--- src/rtl/servo_angle_ctrl_pkg.sv ---
// Shared constants and FSM state encoding for the servo angle controller.
// Optional feature: SERVO_ANGLE_WRAP_EN (handled in servo_angle_ctrl.sv).
package servo_pkg;

   // Defaults for a 50 MHz system clock
   localparam int unsigned DEF_DEB_CYC  = 1000000;  // 20 ms key settle time
   localparam int unsigned DEF_SLEW_CYC = 500000;   // 10 ms per degree
   localparam int unsigned DEF_STEP_DEG = 10;       // degrees per key press
   localparam int unsigned DEF_MAX_DEG  = 180;      // upper angle limit (1..255)

   // Slew FSM states
   typedef enum logic [1:0] {
      ST_IDLE = 2'b00,
      ST_UP   = 2'b01,
      ST_DOWN = 2'b10
   } servo_state_e;

endpackage

--- src/rtl/servo_angle_ctrl_if.sv ---
// Key inputs and angle outputs of the servo angle controller.
// The controller takes the slave side; the key/PWM side takes the master side.
interface servo_angle_ctrl_if;
   logic       key1;    // raw increment key, active low
   logic       key2;    // raw decrement key, active low
   logic [7:0] angle;   // slewed angle, degrees
   logic [7:0] target;  // commanded angle, degrees
   logic       moving;  // angle != target

   modport master (output key1, key2, input  angle, target, moving);
   modport slave  (input  key1, key2, output angle, target, moving);
endinterface

--- src/rtl/servo_angle_ctrl_key_debounce.sv ---
// Per-key conditioning: 2-flop synchronizer, counter debounce, press-edge
// detect. Keys are active low; a press event is a one-cycle pulse on the
// debounced 1->0 transition. Releases produce nothing.
module key_debounce
   import servo_pkg::*;
#(
   parameter int unsigned DEB_CYC = DEF_DEB_CYC
) (
   input  logic clk,
   input  logic rst_n,
   input  logic key_i,
   output logic press_o
);

   localparam int unsigned CW = $clog2(DEB_CYC + 1);

   logic [1:0]    sync_q;
   logic          deb_q, deb_d;
   logic          press_q, press_d;
   logic [CW-1:0] cnt_q, cnt_d;

   // Synchronize the raw key; idles at the released level
   always_ff @(posedge clk or negedge rst_n) begin
      if (!rst_n) sync_q <= 2'b11;
      else        sync_q <= {sync_q[0], key_i};
   end

   // Count consecutive cycles the synced level disagrees with the debounced
   // level; any agreement (bounce) restarts the count from zero
   always_comb begin
      deb_d   = deb_q;
      cnt_d   = '0;
      press_d = 1'b0;
      if (sync_q[1] != deb_q) begin
         if (cnt_q == CW'(DEB_CYC - 1)) begin
            deb_d   = sync_q[1];
            press_d = deb_q;     // leaving the released (1) level = press
         end else begin
            cnt_d = cnt_q + CW'(1);
         end
      end
   end

   // Debounce state registers
   always_ff @(posedge clk or negedge rst_n) begin
      if (!rst_n) begin
         deb_q   <= 1'b1;
         cnt_q   <= '0;
         press_q <= 1'b0;
      end else begin
         deb_q   <= deb_d;
         cnt_q   <= cnt_d;
         press_q <= press_d;
      end
   end

   assign press_o = press_q;

endmodule

--- src/rtl/servo_angle_ctrl.sv ---
// Two-key servo angle controller: keys step a target angle, and the output
// angle slews toward it one degree per SLEW_CYC cycles.
// Optional feature: define SERVO_ANGLE_WRAP_EN to make the target wrap
// (past MAX_DEG -> 0, below 0 -> MAX_DEG) instead of saturating.
module servo_angle_ctrl
   import servo_pkg::*;
#(
   parameter int unsigned DEB_CYC  = DEF_DEB_CYC,
   parameter int unsigned SLEW_CYC = DEF_SLEW_CYC,
   parameter int unsigned STEP_DEG = DEF_STEP_DEG,
   parameter int unsigned MAX_DEG  = DEF_MAX_DEG
) (
   input  logic               clk,
   input  logic               rst_n,
   servo_angle_ctrl_if.slave  bus
);

   localparam int unsigned SW = $clog2(SLEW_CYC + 1);

   localparam logic [1:0] S_IDLE = ST_IDLE;
   localparam logic [1:0] S_UP   = ST_UP;
   localparam logic [1:0] S_DOWN = ST_DOWN;

`ifdef SERVO_ANGLE_WRAP_EN
   localparam logic [7:0] OVF_VAL = 8'd0;
   localparam logic [7:0] UNF_VAL = 8'(MAX_DEG);
`else
   localparam logic [7:0] OVF_VAL = 8'(MAX_DEG);
   localparam logic [7:0] UNF_VAL = 8'd0;
`endif

   logic          inc_ev, dec_ev;
   logic [7:0]    target_q, target_d;
   logic [7:0]    angle_q, angle_d;
   logic [1:0]    state_q, state_d;
   logic [SW-1:0] slew_q, slew_d;
   logic [8:0]    sum9;

   key_debounce #(.DEB_CYC(DEB_CYC)) u_key_inc (
      .clk     (clk),
      .rst_n   (rst_n),
      .key_i   (bus.key1),
      .press_o (inc_ev)
   );

   key_debounce #(.DEB_CYC(DEB_CYC)) u_key_dec (
      .clk     (clk),
      .rst_n   (rst_n),
      .key_i   (bus.key2),
      .press_o (dec_ev)
   );

   // 9-bit sum so target+STEP_DEG cannot wrap before the limit compare
   assign sum9 = {1'b0, target_q} + 9'(STEP_DEG);

   // Target stepping; simultaneous inc and dec cancel out
   always_comb begin
      target_d = target_q;
      if (inc_ev && !dec_ev) begin
         if (sum9 > 9'(MAX_DEG)) target_d = OVF_VAL;
         else                    target_d = sum9[7:0];
      end else if (dec_ev && !inc_ev) begin
         if ({1'b0, target_q} < 9'(STEP_DEG)) target_d = UNF_VAL;
         else                                 target_d = target_q - 8'(STEP_DEG);
      end
   end

   // Slew FSM: leave IDLE with a cleared counter; at each tick pick the
   // direction from the current target so mid-ramp reversals go straight
   // UP<->DOWN and a step never passes the target
   always_comb begin
      state_d = state_q;
      angle_d = angle_q;
      slew_d  = slew_q;
      case (state_q)
         S_IDLE: begin
            slew_d = '0;
            if (target_q > angle_q)      state_d = S_UP;
            else if (target_q < angle_q) state_d = S_DOWN;
         end
         S_UP, S_DOWN: begin
            if (angle_q == target_q) begin
               state_d = S_IDLE;
               slew_d  = '0;
            end else if (slew_q == SW'(SLEW_CYC - 1)) begin
               slew_d = '0;
               if (target_q > angle_q) begin
                  state_d = S_UP;
                  angle_d = angle_q + 8'd1;
               end else begin
                  state_d = S_DOWN;
                  angle_d = angle_q - 8'd1;
               end
            end else begin
               slew_d = slew_q + SW'(1);
            end
         end
         default: begin
            state_d = S_IDLE;
            slew_d  = '0;
         end
      endcase
   end

   // Controller state registers
   always_ff @(posedge clk or negedge rst_n) begin
      if (!rst_n) begin
         target_q <= 8'd0;
         angle_q  <= 8'd0;
         state_q  <= S_IDLE;
         slew_q   <= '0;
      end else begin
         target_q <= target_d;
         angle_q  <= angle_d;
         state_q  <= state_d;
         slew_q   <= slew_d;
      end
   end

   assign bus.angle  = angle_q;
   assign bus.target = target_q;
   assign bus.moving = (angle_q != target_q);

endmodule
--- src/flat_wrapper.sv ---
// flat-port wrapper written by rule: the top's interface ports become plain ports
module servo_angle_ctrl_flat import servo_pkg::*;
#(
   parameter int unsigned DEB_CYC  = DEF_DEB_CYC,
   parameter int unsigned SLEW_CYC = DEF_SLEW_CYC,
   parameter int unsigned STEP_DEG = DEF_STEP_DEG,
   parameter int unsigned MAX_DEG  = DEF_MAX_DEG
)
  (clk, rst_n, bus_key1, bus_key2, bus_angle, bus_target, bus_moving);
  servo_angle_ctrl_if bus_i ();
  input  logic clk;
  input  logic rst_n;
  input wire logic [$bits(bus_i.key1)-1:0] bus_key1;
  input wire logic [$bits(bus_i.key2)-1:0] bus_key2;
  output wire logic [$bits(bus_i.angle)-1:0] bus_angle;
  output wire logic [$bits(bus_i.target)-1:0] bus_target;
  output wire logic [$bits(bus_i.moving)-1:0] bus_moving;
  assign bus_i.key1 = bus_key1;
  assign bus_i.key2 = bus_key2;
  assign bus_angle = bus_i.angle;
  assign bus_target = bus_i.target;
  assign bus_moving = bus_i.moving;
  servo_angle_ctrl #(.DEB_CYC(DEB_CYC), .SLEW_CYC(SLEW_CYC), .STEP_DEG(STEP_DEG), .MAX_DEG(MAX_DEG)) u_core (.clk(clk), .rst_n(rst_n), .bus(bus_i));
endmodule
--- config.mk ---
export PLATFORM = asap7
export DESIGN_NAME = servo_angle_ctrl_flat
export DESIGN_NICKNAME = d
export VERILOG_FILES = /design/src/rtl/servo_angle_ctrl_pkg.sv /design/src/rtl/servo_angle_ctrl_if.sv /design/src/rtl/servo_angle_ctrl_key_debounce.sv /design/src/rtl/servo_angle_ctrl.sv /design/src/flat_wrapper.sv
export SDC_FILE = /design/constraint.sdc
export NUM_CORES = 1
export LEC_CHECK = 0
export BUFFER_PORTS_ARGS = -buffer_cell BUFx4_ASAP7_75t_R
export CORE_UTILIZATION = 40
export CORNER = WC
export CTS_BUF_LIST = BUFx4_ASAP7_75t_R BUFx8_ASAP7_75t_R
export DETAILED_ROUTE_END_ITERATION = 8
export PLACE_DENSITY_LB_ADDON = 0.12
export SLEW_MARGIN = 0
export SYNTH_ARGS = -nofsm -noshare
export SYNTH_HDL_FRONTEND = slang
export SYNTH_HIERARCHICAL = 1
export SYNTH_MINIMUM_KEEP_SIZE = 0
export SYNTH_SLANG_ARGS = --single-unit
--- constraint.sdc ---
# times in ps, capacitances in fF
create_clock -name clk -period 660 [get_ports clk]
set_clock_uncertainty 5 [all_clocks]
set_input_delay 33 -clock clk [delete_from_list [all_inputs] [get_ports clk]]
set_output_delay 33 -clock clk [all_outputs]
set_load 0.5 [all_outputs]
After elaboration in Yosys (flattened, before gate mapping). Index checks and enable logic that the tools add are counted.

Flip-flop bits (word level): 85. Logic and storage cells: 68. Output and inout port bits: 17.

Equal/unequal tests: 11. Muxes and demuxes: 22. Bitwise logic cells: 1. $add $sub $neg: 7. Reductions and logical operators: 11. $lt $le $gt $ge: 4.

Operators with widths (number): $mux W20 (4); $mux W19 (3); $add A20 B1 Y20 const B (2); $eq A20 B20 Y1 const B (2); $mux W8 (5); $add A19 B1 Y19 const B (1); $eq A19 B19 Y1 const B (1); $mux W2 (5); $add A8 B4 Y9 const B (1); $gt A9 B8 Y1 const B (1); $add A8 B1 Y8 const B (1); $eq A8 B8 Y1 (1); $gt A8 B8 Y1 (1); $lt A8 B4 Y1 const B (1); $lt A8 B8 Y1 (1); $ne A8 B8 Y1 (1); $sub A8 B1 Y8 const B (1); $sub A8 B4 Y8 const B (1); $ne A3 B1 Y1 const B (2); $reduce_and A2 Y1 (3); $mux W1 (4); $pmux W2 S2 (1); $reduce_and A3 Y1 (1); $eq A2 B1 Y1 const B (1); 8 further kinds (11).

Logic depth before layout (Yosys ltp). Gate-level depths: netlist of run 1.

Depth in word-level cells: 5. Gate-level depth with buffers: 14. Gate-level depth less buffers: 13.

Cells and area by module. Netlist of run 1, hierarchy kept.

By module, submodules not included: key_debounce (area an instance 19.071 µm², seq. area each 9.098 µm², instances 2, cells an instance 126); servo_angle_ctrl (area an instance 34.963 µm², seq. area each 13.647 µm², instances 1, cells an instance 259).

Worst setup path before layout of run 1. OpenSTA, ideal clock, no wires.

Path kind: register to register. Start: register u_core.angle_q[0], in the netlist u_core/bus.angle[0]. End: register u_core.angle_q[6], in the netlist u_core/bus.angle[6]. Setup slack: -81.3 ps. Path buffers: 1. Required time: 620.8 ps. Stages on the path, launching flop included: 15. Arrival: 702.0 ps. Setup time: 34.2 ps. Cell sequence: DFFASRHQNx1 BUFx2 INVx2 AOI22x1 AO222x2 OA211x2 NOR2x1 OR2x2 INVx2 FAx1 INVx1 OR5x1 OR3x1 AO21x1 XNOR2x2.

Word-level cells in the longest chain between the ends: 3. Elaborated cells on any way between the ends: 7. Those cells by class: add/sub: 2; order compare: 1; eq/ne: 1; mux: 1; bitwise: 1; reduce/logical: 1.

Ends and longest elaborated chain: start: declaration (line servo_angle_ctrl.sv:34) `logic [7:0] angle_q, angle_d;`; start signal: assignment (line servo_angle_ctrl.sv:114) `angle_q <= angle_d;`; branches (longest 3 deep; another with $sub A8 B1 Y8).

Parallel ways; which one is timed is not known. A chain may end at the register's enable or synchronous reset.

Worst setup path in the final report of run 1. Ends and elaborated chain as after synthesis.

==> flow_summary_export.csv, run 1 <==
group,metric,value,unit
critical_path,critPathMaxFanout,4,
yosys,yosysWarnings,35,
floorplanning,coreArea,177.9,um^2
final_layout,antennaDiodeCount,0,
yosys,synthCells,511,
clocking,root_buffer,"BUFx4",
detailed_routing,drtPass1Iterations,3,
yosys,ys_ff_latch,84,
critical_path,crit_family,"compound AO/OA/AOI/OAI gates",
sta,worst_pin_slew,260.9,ps
detailed_routing,wl,1.323,mm
yosys,synth_top_area_share,0.4356,
global_routing,grt_max_degree,66,
clocking,clock_latency,95,ps
critical_path,slowest_delay,117,ps
final_layout,final_nets,637,
critical_path,r2r-start,"u_core/bus.angle[0]$_DFFE_PN0P_",
global_routing,grt_pass1_vias,4669,
critical_path,slowest_stage,"DFFASRHQNx1",
sta,drv_slew,0,
critical_path,startpoint_type,"flip-flop",
sta,setup_viol,0,
critical_path,crit_path_cell_trace,"AO21x1, AO222x2, OA211x2, NOR2x2, OR2x2, INVx2, FAx1, INVx1, OR5x1, OR3x1, AO21x1, XNOR2x2",
final_layout,area_growth,13.68,%
outcome,status,"completed",
yosys,yosysMostFrequentCell,"DFFASRHQNx1",
hold_path,min_path_type,"input pin to asynchronous set/reset pin",
clocking,clk_path_buf_depth,2,
sta,max_freq,1539,MHz
detailed_routing,drc,0,
detailed_routing,antenna_left,0,
clocking,cts_tree,"done",
sta,holdWs,17.78,ps
floorplanning,die_h,15.52,um
clocking,clkSinkCount,84,
yosys,ys_seq_area_frac,0.4356,
sta,finalCritPeriodShare,0.9848,
sta,period_needed,650.0,ps
placed_design,dp.cells,705,
critical_path,end_kind,"flip-flop",
critical_path,crit_buf_inv,2,
detailed_routing,wl_m4,74,um
floorplanning,num_rows,49,
sta,slew_headroom,0.1848,
clocking,htreeDepth,3,
final_layout,stdcell_count,735,
floorplanning,ios,21,
critical_path,r2r_slack,10,ps
sta,timing.setup.tns,0,ps
detailed_routing,dr_wl_m3,668,um
power_and_ir_drop,p_leak,947.0,nW
placed_design,dp_hpwl,958.1,um
critical_path,worstRegToRegCells,12,
global_routing,grt_util_all_layers,0.06791,
power_and_ir_drop,ir_drop,796.9,uV
flow_run,cap_viol_max_count,0,
power_and_ir_drop,p_per_area,1730,nW/um^2
floorplanning,die_x,15.52,um
critical_path,worst_path_most_repeated_cell,"AO21x1",
yosys,avgSynthCellArea,0.1431,um^2
yosys,yosysTopAreaCell,"DFFASRHQNx1",
detailed_routing,wl_m2,562,um
yosys,synth_area_leaders,"DFFASRHQNx1, AND3x1, XNOR2x2",
yosys,syn_area,73.10,um^2
floorplanning,die_area,240.8,um^2
critical_path,crit_type,"flip-flop to flip-flop",
global_routing,grt-ovfl-total,0,
detailed_routing,via_count,5090,
placed_design,gp_congestion,0.5841,
final_layout,drive_gt1_frac,0.2684,
critical_path,crit_arrival,711,ps
yosys,synth_cell_types,40,
final_layout,num-fill-cells,957,
yosys,ys_top_cells_by_count,"DFFASRHQNx1, INVx1, AND3x1, NAND2x1",
global_routing,grt_pass1_wl,2.184,mm
floorplanning,start_util,0.4109,
critical_path,crit_required,721,ps
clocking,numCtsBuffers,9,
yosys,async_flop_share,1.000,
sta,hold_viol,0,
clocking,path_clk_slew,42,ps
yosys,ys.flop_type,"DFFASRHQNx1",
critical_path,rr_endpoint,"u_core/bus.angle[6]$_DFFE_PN0P_",
detailed_routing,routed_via_density,6.925,
detailed_routing,drtIter0Drc,180,
detailed_routing,routedWlPerCell,1.800,um
placed_design,io_buffers,19,
-- repair_timing --
| action | CTS | global route |
|---|---|---|
| setup buffers | 0 | 5 |
| hold buffers | 9 | 0 |
| setup endpoints to repair | 0 | 1 |
| resized for setup | 0 | 0 |
| hold endpoints to repair | 61 | 0 |
-- per-stage QoR --
| step | total power (W) | instance area, um^2 | setup WS (ps) | util |
|---|---|---|---|---|
| floorplan | 0.00007602 | 76.72 | -40.30 | - |
| global placement | 0.00007881 | 80.58 | 19.76 | 0.4530 |
| detailed placement | 0.00007884 | 80.58 | 8.917 | 0.4530 |
| CTS | 0.0001460 | 82.74 | 2.146 | 0.4651 |
| global route | 0.0001501 | 83.11 | -2.229 | 0.4672 |
| finish | 0.0001438 | 83.11 | 10.03 | 0.4672 |
-- tightest hold or removal path, stage by stage --
cell and delay [ps]:
BUFx2 19, BUFx2 23, BUFx4 96
-- placed cells by master (no fill, tap or decap), types with 2 or more instances in the layout --
| master | n |
|---|---|
| XNOR2x2 | 21 |
| NAND2x1 | 33 |
| NOR3x1 | 3 |
| OAI21x1 | 22 |
| XNOR2x1 | 2 |
| OR3x1 | 23 |
| OR5x1 | 10 |
| AND4x2 | 8 |
| AND4x1 | 18 |
| AOI211x1 | 3 |
| INVx5 | 2 |
| INVx2 | 5 |
| OR2x4 | 6 |
| BUFx4 | 29 |
| INVx1 | 56 |
| AO31x2 | 2 |
| OA21x2 | 4 |
| OA211x2 | 5 |
| AO221x1 | 3 |
| AND2x2 | 15 |
| NOR2x1 | 8 |
| XOR2x2 | 6 |
| BUFx2 | 42 |
| AND5x1 | 10 |
| OR4x2 | 6 |
| OR2x2 | 15 |
| TIEHIx1 | 84 |
| AO21x1 | 23 |
| AO32x1 | 4 |
| AND3x1 | 48 |
| OR4x1 | 19 |
| DFFASRHQNx1 | 84 |
| AOI22x1 | 4 |
| AOI21x1 | 6 |
-- cell families after synthesis --
| family | Yosys count | share of synthesized area |
|---|---|---|
| compound gates | 77 | 0.1221 |
| xor+xnor | 29 | 0.06402 |
| simple gates | 225 | 0.2968 |
| other cells | 4 | 0.002393 |
| flops | 84 | 0.4356 |
| buf+inv | 91 | 0.07639 |
| fa+ha+maj | 1 | 0.002792 |
-- power breakdown --
group	switching [W]	internal [W]	total, W
clock	0.0000417	0.0000247	0.0000664
sequential	0.00000107	0.0000666	0.0000679
combinational	0.00000640	0.00000236	0.00000953
total	0.0000492	0.0000937	0.000144
-- cell type report --
| type | count | area [um^2] | area share |
|---|---|---|---|
| Clock buffer | 10 | 1.021 | 0.01228 |
| Clock inverter | 6 | 0.4811 | 0.005789 |
| Inverter | 59 | 2.624 | 0.03158 |
| Multi-Input combinational cell | 332 | 35.56 | 0.4279 |
| Sequential cell | 84 | 31.84 | 0.3832 |
| Tap cell | 98 | 2.858 | 0.03439 |
| Tie cell | 85 | 3.718 | 0.04474 |
| Timing Repair Buffer | 61 | 5.001 | 0.06018 |
-- state kept, by name (all words and copies together) (netlist names) --
signal                    cells
u_core/u_key_dec/cnt_q       20
u_core/u_key_inc/cnt_q       20
u_core/slew_q                19
u_core/bus.angle              8
u_core/bus.target             7
u_core/state_q                2
u_core/u_key_dec/sync_q       2
u_core/u_key_inc/sync_q       2
u_core/u_key_dec/deb_q        1
u_core/u_key_dec/press_o      1
u_core/u_key_inc/deb_q        1
u_core/u_key_inc/press_o      1
-- layer usage --
metal  vias to the layer above  GRT usage
M2                        2935     0.1624
M7                           -          0
M6                           0          0
M3                         200     0.1370
M5                           2    0.01586
M1                        1938          -
M4                          15    0.01542
-- worst max path at each step --
stage	endpoint	startpoint	slack, ps	cells after the start
3_3_place_gp	u_core/bus.angle[6]$_DFFE_PN0P_	u_core/bus.angle[0]$_DFFE_PN0P_	20	13
5_1_grt	u_core/bus.angle[6]$_DFFE_PN0P_	u_core/bus.angle[0]$_DFFE_PN0P_	-2	12
4_1_cts	u_core/bus.angle[6]$_DFFE_PN0P_	u_core/bus.angle[2]$_DFFE_PN0P_	2	13
2_1_floorplan	u_core/bus.angle[6]$_DFFE_PN0P_	u_core/bus.angle[0]$_DFFE_PN0P_	-40	14
6_report	u_core/bus.angle[6]$_DFFE_PN0P_	u_core/bus.angle[0]$_DFFE_PN0P_	10	12
3_5_place_dp	u_core/bus.angle[6]$_DFFE_PN0P_	u_core/bus.angle[2]$_DFFE_PN0P_	9	13
Power figures use the tool's default switching activity.
==> inputs of run 2 (changes only) <==
RECOVER_POWER = 50   (was unset)
==> run 2 against run 1 <==
  * The flow now finishes with violations (max-slew violations)
  * Routed wire length is the same
  * Non-clock buffer count did not move
  * Largest power group unchanged
  * Worst setup slack is the same
  * Core utilization about the same
  * Critical endpoint unchanged
  * Sequential share of layout area about the same
  * Combinational power is 0.4% lower
  * Final area about the same
==> flow_summary_export.csv, run 2 (synthesis results as in run 1) <==
group,metric,value,unit
sta,drv_slew,66,
final_layout,final_cell_mix,"DFFASRHQNx1, TIEHIx1, INVx1",
sta,setup_viol,0,
detailed_routing,dr_wl_m3,668,um
clocking,root_buffer,"BUFx4",
final_layout,antennaDiodeCount,0,
critical_path,r2r_slack,10,ps
detailed_routing,routed_via_density,6.925,
floorplanning,coreArea,177.9,um^2
critical_path,rr_endpoint,"u_core/bus.angle[6]$_DFFE_PN0P_",
critical_path,crit_family,"compound AO/OA/AOI/OAI gates",
global_routing,grt_pass1_wl,2.184,mm
placed_design,dpl_cell_area,80.58,um^2
critical_path,slowest_delay,117,ps
sta,hold_viol,0,
global_routing,grt_max_degree,66,
floorplanning,die_h,15.52,um
floorplanning,num_rows,49,
hold_path,min_path_type,"input pin to flip-flop",
critical_path,endpoint,"u_core/bus.angle[6]$_DFFE_PN0P_",
final_layout,final_nets,637,
floorplanning,start_util,0.4109,
critical_path,worstSetupPathDepth,12,
critical_path,startpoint,"u_core/bus.angle[0]$_DFFE_PN0P_",
final_layout,drive_gt1_frac,0.2684,
sta,finalCritPeriodShare,0.9848,
outcome,status,"complete, but fails checks",
sta,fin_ws,10.03,ps
critical_path,startpoint_type,"flip-flop",
floorplanning,die_x,15.52,um
detailed_routing,routedWlPerCell,1.800,um
clocking,htreeDepth,3,
clocking,clkSinkCount,84,
placed_design,io_buffers,19,
detailed_routing,drc,0,
detailed_routing,wl_m4,74,um
clocking,numCtsBuffers,9,
critical_path,crit_buf_inv,2,
clocking,clk_path_buf_depth,2,
detailed_routing,drtIter0Drc,180,
critical_path,crit_type,"flip-flop to flip-flop",
flow_run,cap_viol_max_count,0,
sta,worst_pin_slew,467.1,ps
clocking,cts_tree,"done",
critical_path,r2r-start,"u_core/bus.angle[0]$_DFFE_PN0P_",
power_and_ir_drop,p_per_area,1730,nW/um^2
power_and_ir_drop,p_leak,946.3,nW
final_layout,num-fill-cells,957,
floorplanning,ios,21,
final_layout,top_regs,"u_core/u_key_dec/cnt_q (20), u_core/u_key_inc/cnt_q (20), u_core/slew_q (19)",
sta,max_freq,1539,MHz
global_routing,grt_pass1_vias,4669,
placed_design,post-place-ws,8.917,ps
outcome,violations,"max-slew violations",
global_routing,grt-ovfl-total,0,
power_and_ir_drop,ir_drop,797.0,uV
detailed_routing,drtPass1Iterations,3,
critical_path,worst_path_most_repeated_cell,"AO21x1",
floorplanning,die_area,240.8,um^2
final_layout,fin_util,0.4670,
clocking,clock_latency,95,ps
sta,slew_headroom,-0.4597,
detailed_routing,wl,1.323,mm
critical_path,crit_arrival,711,ps
placed_design,gp_congestion,0.5841,
critical_path,end_kind,"flip-flop",
final_layout,design_area,83.08,um^2
global_routing,grt_util_all_layers,0.06791,
detailed_routing,antenna_left,0,
final_layout,area_growth,13.64,%
sta,period_needed,650.0,ps
detailed_routing,via_count,5090,
critical_path,worstRegToRegCells,12,
critical_path,crit_required,721,ps
placed_design,dp_hpwl,958.1,um
clocking,path_clk_slew,38,ps
critical_path,critPathMaxFanout,4,
critical_path,slowest_stage,"DFFASRHQNx1",
sta,timing.setup.tns,0,ps
detailed_routing,wl_m2,562,um
critical_path,crit_path_cell_trace,"AO21x1, AO222x2, OA211x2, NOR2x2, OR2x2, INVx2, FAx1, INVx1, OR5x1, OR3x1, AO21x1, XNOR2x2",
## run 2: cell type report
| class | instances | area [um^2] | share of cell area |
|---|---|---|---|
| clock inverter | 6 | 0.4811 | 0.005792 |
| multi-input combinational | 332 | 35.56 | 0.4280 |
| clock buffer | 10 | 1.021 | 0.01229 |
| timing repair buffer | 61 | 4.972 | 0.05985 |
| tap | 98 | 2.858 | 0.03440 |
| tie | 85 | 3.718 | 0.04475 |
| inverter | 59 | 2.624 | 0.03159 |
| sequential | 84 | 31.84 | 0.3833 |
## run 2: per-stage QoR
stage | instances | total power, W | hold slack, ps
after global placement | 705 | 0.00007881 | 46.59
after global routing | 735 | 0.0001501 | 9.519
after floorplan | 592 | 0.00007602 | -14.84
after CTS | 730 | 0.0001460 | 13.40
after detailed placement | 705 | 0.00007884 | 46.65
final | 735 | 0.0001437 | 19.94
## run 2: power by group
| group | internal (W) | leakage [nW] | switching, W |
|---|---|---|---|
| clock | 0.0000247 | 23.9 | 0.0000417 |
| sequential | 0.0000666 | 155 | 0.00000107 |
| combinational | 0.00000233 | 768 | 0.00000640 |
| total | 0.0000936 | 946 | 0.0000492 |
## run 2: timing repair
action / in CTS / in global routing
hold buffers: 9 / 0
endpoints found under the setup margin: 0 / 1
hold endpoints to repair: 61 / 0
setup buffers: 0 / 5
resized for setup: 0 / 0
## run 2: worst min-delay path by stage
stage	cells past startpoint	end	slack (ps)	start
after floorplan	0	u_core/u_key_dec/deb_q$_DFFE_PN1P_	-15	rst_n
after global placement	1	u_core/u_key_inc/sync_q[0]$_DFF_PN1_	47	bus_key1
after detailed placement	1	u_core/u_key_dec/sync_q[0]$_DFF_PN1_	47	bus_key2
after CTS	4	u_core/u_key_inc/sync_q[0]$_DFF_PN1_	13	bus_key1
after global routing	4	u_core/u_key_dec/sync_q[0]$_DFF_PN1_	10	bus_key2
final	4	u_core/u_key_dec/sync_q[0]$_DFF_PN1_	20	bus_key2
## run 2: worst min-delay path, delay by kind of cell
family   cells  cell delay (ps)
buf+inv      4              113
## run 2: layer usage
metal	global-route usage	up-vias	share of wire
M1	-	1938	-
M2	0.1624	2935	0.42
M3	0.1370	200	0.50
M4	0.01542	15	0.056
M5	0.01586	2	0.013
M6	0	0	0
M7	0	-	0
==> inputs of run 3 (changes only) <==
SYNTH_HIERARCHICAL = unset   (was 1)
SYNTH_MINIMUM_KEEP_SIZE = unset   (was 0)
==> run 3 against run 2 <==
  * The flow now finishes without violations
  * Global-route usage decreased by 0.19 points
  * First-iteration DRC count fell by 13%
  * Clock power increased by 7.5%
  * Worst setup slack improved by 18 ps
  * Critical path depth is 4 lower
  * Critical path type unchanged
  * Largest power group is now clock
==> flow_summary_export.csv, run 3 <==
group,metric,value,unit
detailed_routing,drtPass1Iterations,4,
yosys,synthCells,449,
clocking,numCtsBuffers,9,
power_and_ir_drop,p_per_area,1936,nW/um^2
floorplanning,start_util,0.4070,
power_and_ir_drop,p_leak,866.0,nW
floorplanning,coreArea,162.4,um^2
detailed_routing,wl,1.166,mm
detailed_routing,drtIter0Drc,157,
detailed_routing,dr_wl_m3,595,um
clocking,cts-resized-gates,0,
final_layout,stdcell_count,678,
power_and_ir_drop,power,0.0001497,W
yosys,yosysMostFrequentCell,"DFFASRHQNx1",
detailed_routing,drc,0,
power_and_ir_drop,intPower,0.00009970,W
yosys,ys_ff_latch,84,
floorplanning,ios,21,
sta,hold_viol,0,
global_routing,grt-ovfl-total,0,
floorplanning,die_h,14.86,um
yosys,async_flop_share,1.000,
detailed_routing,wl_m2,486,um
power_and_ir_drop,netSwitchingFraction,0.3282,
flow_run,cap_viol_max_count,0,
placed_design,gp_congestion,0.5732,
yosys,synth_area_leaders,"DFFASRHQNx1, AND3x1, NAND2x1",
yosys,ys.flop_type,"DFFASRHQNx1",
placed_design,dp.cells,653,
sta,max_freq,1583,MHz
yosys,synthAdderAreaFrac,0.005073,
clocking,htreeDepth,3,
global_routing,grt_util_all_layers,0.06600,
clocking,postCtsSetupRepairBufs,0,
global_routing,grt_max_degree,37,
power_and_ir_drop,clockPowerShare,0.477,
sta,setup_viol,0,
power_and_ir_drop,switching_power,0.00004914,W
critical_path,crit_type,"flip-flop to flip-flop",
yosys,avgSynthCellArea,0.1472,um^2
placed_design,dp_hpwl,827,um
detailed_routing,routedWlPerCell,1.720,um
critical_path,end_kind,"flip-flop",
clocking,clk_path_buf_depth,2,
critical_path,crit_required,722,ps
final_layout,top_regs,"u_core.u_key_dec.cnt_q (20), u_core.u_key_inc.cnt_q (20), u_core.slew_q (19)",
yosys,synth_cell_types,32,
final_layout,final_nets,584,
outcome,status,"completed",
sta,period_needed,631.8,ps
yosys,synth_top_area_share,0.4817,
sta,drv_slew,0,
sta,finalCritPeriodShare,0.9572,
critical_path,startpoint_type,"flip-flop",
placed_design,post-place-ws,36.68,ps
detailed_routing,via_count,4482,
final_layout,fin_util,0.4761,
yosys,syn_area,66.11,um^2
sta,rsz0062_at_grt,"false",
power_and_ir_drop,ir_drop,770.5,uV
yosys,yosysTopAreaCell,"DFFASRHQNx1",
final_layout,antennaDiodeCount,0,
yosys,ys_top_cells_by_count,"DFFASRHQNx1, AND3x1, NAND2x1, INVx1",
floorplanning,num_rows,47,
sta,worst_pin_slew,264.8,ps
yosys,yosysWarnings,1,
sta,slew_headroom,0.1725,
detailed_routing,routed_via_density,6.611,
clocking,path_clk_slew,39,ps
power_and_ir_drop,power.share.combinational,0.073,
yosys,synth_xor_xnor_area_share,0.06815,
floorplanning,die_area,220.7,um^2
placed_design,io_buffers,19,
final_layout,num-fill-cells,861,
yosys,synth_compound_area_frac,0.09793,
clocking,cts_tree,"done",
final_layout,drive_gt1_frac,0.2551,
clocking,root_buffer,"BUFx4",
detailed_routing,wl_m4,67,um
global_routing,grt_pass1_wl,1.949,mm
critical_path,crit_arrival,694,ps
yosys,synth-simple-area-share,0.2995,
clocking,clock_latency,94,ps
yosys,synth_comb_area_leader,"simple AND/OR/NAND/NOR gates",
hold_path,min_path_type,"input pin to flip-flop",
floorplanning,die_x,14.86,um
detailed_routing,antenna_left,0,
global_routing,grt_pass1_vias,4192,
clocking,clkSinkCount,84,
yosys,ys_seq_area_frac,0.4817,
power_and_ir_drop,seq_power_share,0.450,
sta,fin_ws,28.22,ps
final_layout,area_growth,16.96,%
critical_path,critPathMaxFanout,5,
final_layout,final_cell_mix,"DFFASRHQNx1, TIEHIx1, AND3x1",
-- run 3: cell type report --
class	instances	area [um^2]	share of cell area
flip-flops and latches	84	31.84	0.4118
repair buffers	54	4.461	0.05770
multi-input cells	305	31.11	0.4024
inverters	40	1.750	0.02263
clock inverters	5	0.4228	0.005469
tie cells	85	3.718	0.04809
well taps	94	2.741	0.03545
clock buffers	11	1.268	0.01641
-- run 3: worst max-delay path, cell delays in order (launching register included) --
cell	delay (ps)
DFFASRHQNx1	110
OR5x1	85
OR5x1	69
OR4x1	73
OR2x2	52
OR4x1	79
OR3x1	57
XNOR2x2	46
AND2x2	28
-- run 3: timing repair --
item | CTS | global route
setup endpoints to repair | 0 | 0
hold endpoints to repair | 51 | 0
hold buffers | 9 | 0
-- run 3: power groups by stage --
| stage | clock [W] | sequential (W) | combinational [W] |
|---|---|---|---|
| detailed placement | 0 | 0.0000696 | 0.0000101 |
| finish | 0.0000714 | 0.0000674 | 0.0000109 |
| global placement | 0 | 0.0000696 | 0.0000101 |
| CTS | 0.0000734 | 0.0000674 | 0.0000109 |
| floorplan | 0 | 0.0000699 | 0.00000616 |
| global route | 0.0000772 | 0.0000674 | 0.0000118 |
-- run 3: worst paths after layout --
path / to / depth (start not counted) / slack [ps] / from
max: u_core.slew_q[18]$_DFF_PN0_ / 8 / 28 / u_core.slew_q[2]$_DFF_PN0_
min: u_core.u_key_inc.sync_q[0]$_DFF_PN1_ / 4 / 19 / bus_key1
max reg2reg: u_core.slew_q[18]$_DFF_PN0_ / 8 / 28 / u_core.slew_q[2]$_DFF_PN0_
min reg2reg: u_core.u_key_inc.sync_q[1]$_DFF_PN1_ / 1 / 63 / u_core.u_key_inc.sync_q[0]$_DFF_PN1_
max in group asynchronous: u_core.bus.angle[6]$_DFFE_PN0P_ / 4 / 411 / rst_n
min in group asynchronous: u_core.u_key_inc.cnt_q[4]$_DFF_PN0_ / 3 / 33 / rst_n
-- run 3: through the flow --
step / hold slack (ps) / setup TNS [ps] / cell area (um^2)
CTS: 2.769 / 0 / 77.35
global placement: 46.56 / 0 / 75.00
global route: 10.78 / 0 / 77.32
detailed placement: 46.57 / 0 / 75.00
finish: 19.32 / 0 / 77.32
floorplan: -14.84 / -21.82 / 69.74
-- run 3: kinds of logic after synthesis --
| kind of cell | after synthesis |
|---|---|
| AND/OR/NAND/NOR | 216 |
| flip-flops | 84 |
| AO/OA/AOI/OAI | 59 |
| buffers and inverters | 58 |
| XOR/XNOR | 28 |
| adder cells (fa/ha/maj) | 2 |
| other | 2 |
-- run 3: per-layer routing --
layer	up-vias	global-route usage	share of wire
M1	1715	-	-
M2	2562	0.1527	0.42
M3	184	0.1344	0.51
M4	21	0.01692	0.057
M5	0	0.01779	0.015
M6	0	0	0
M7	-	0	0
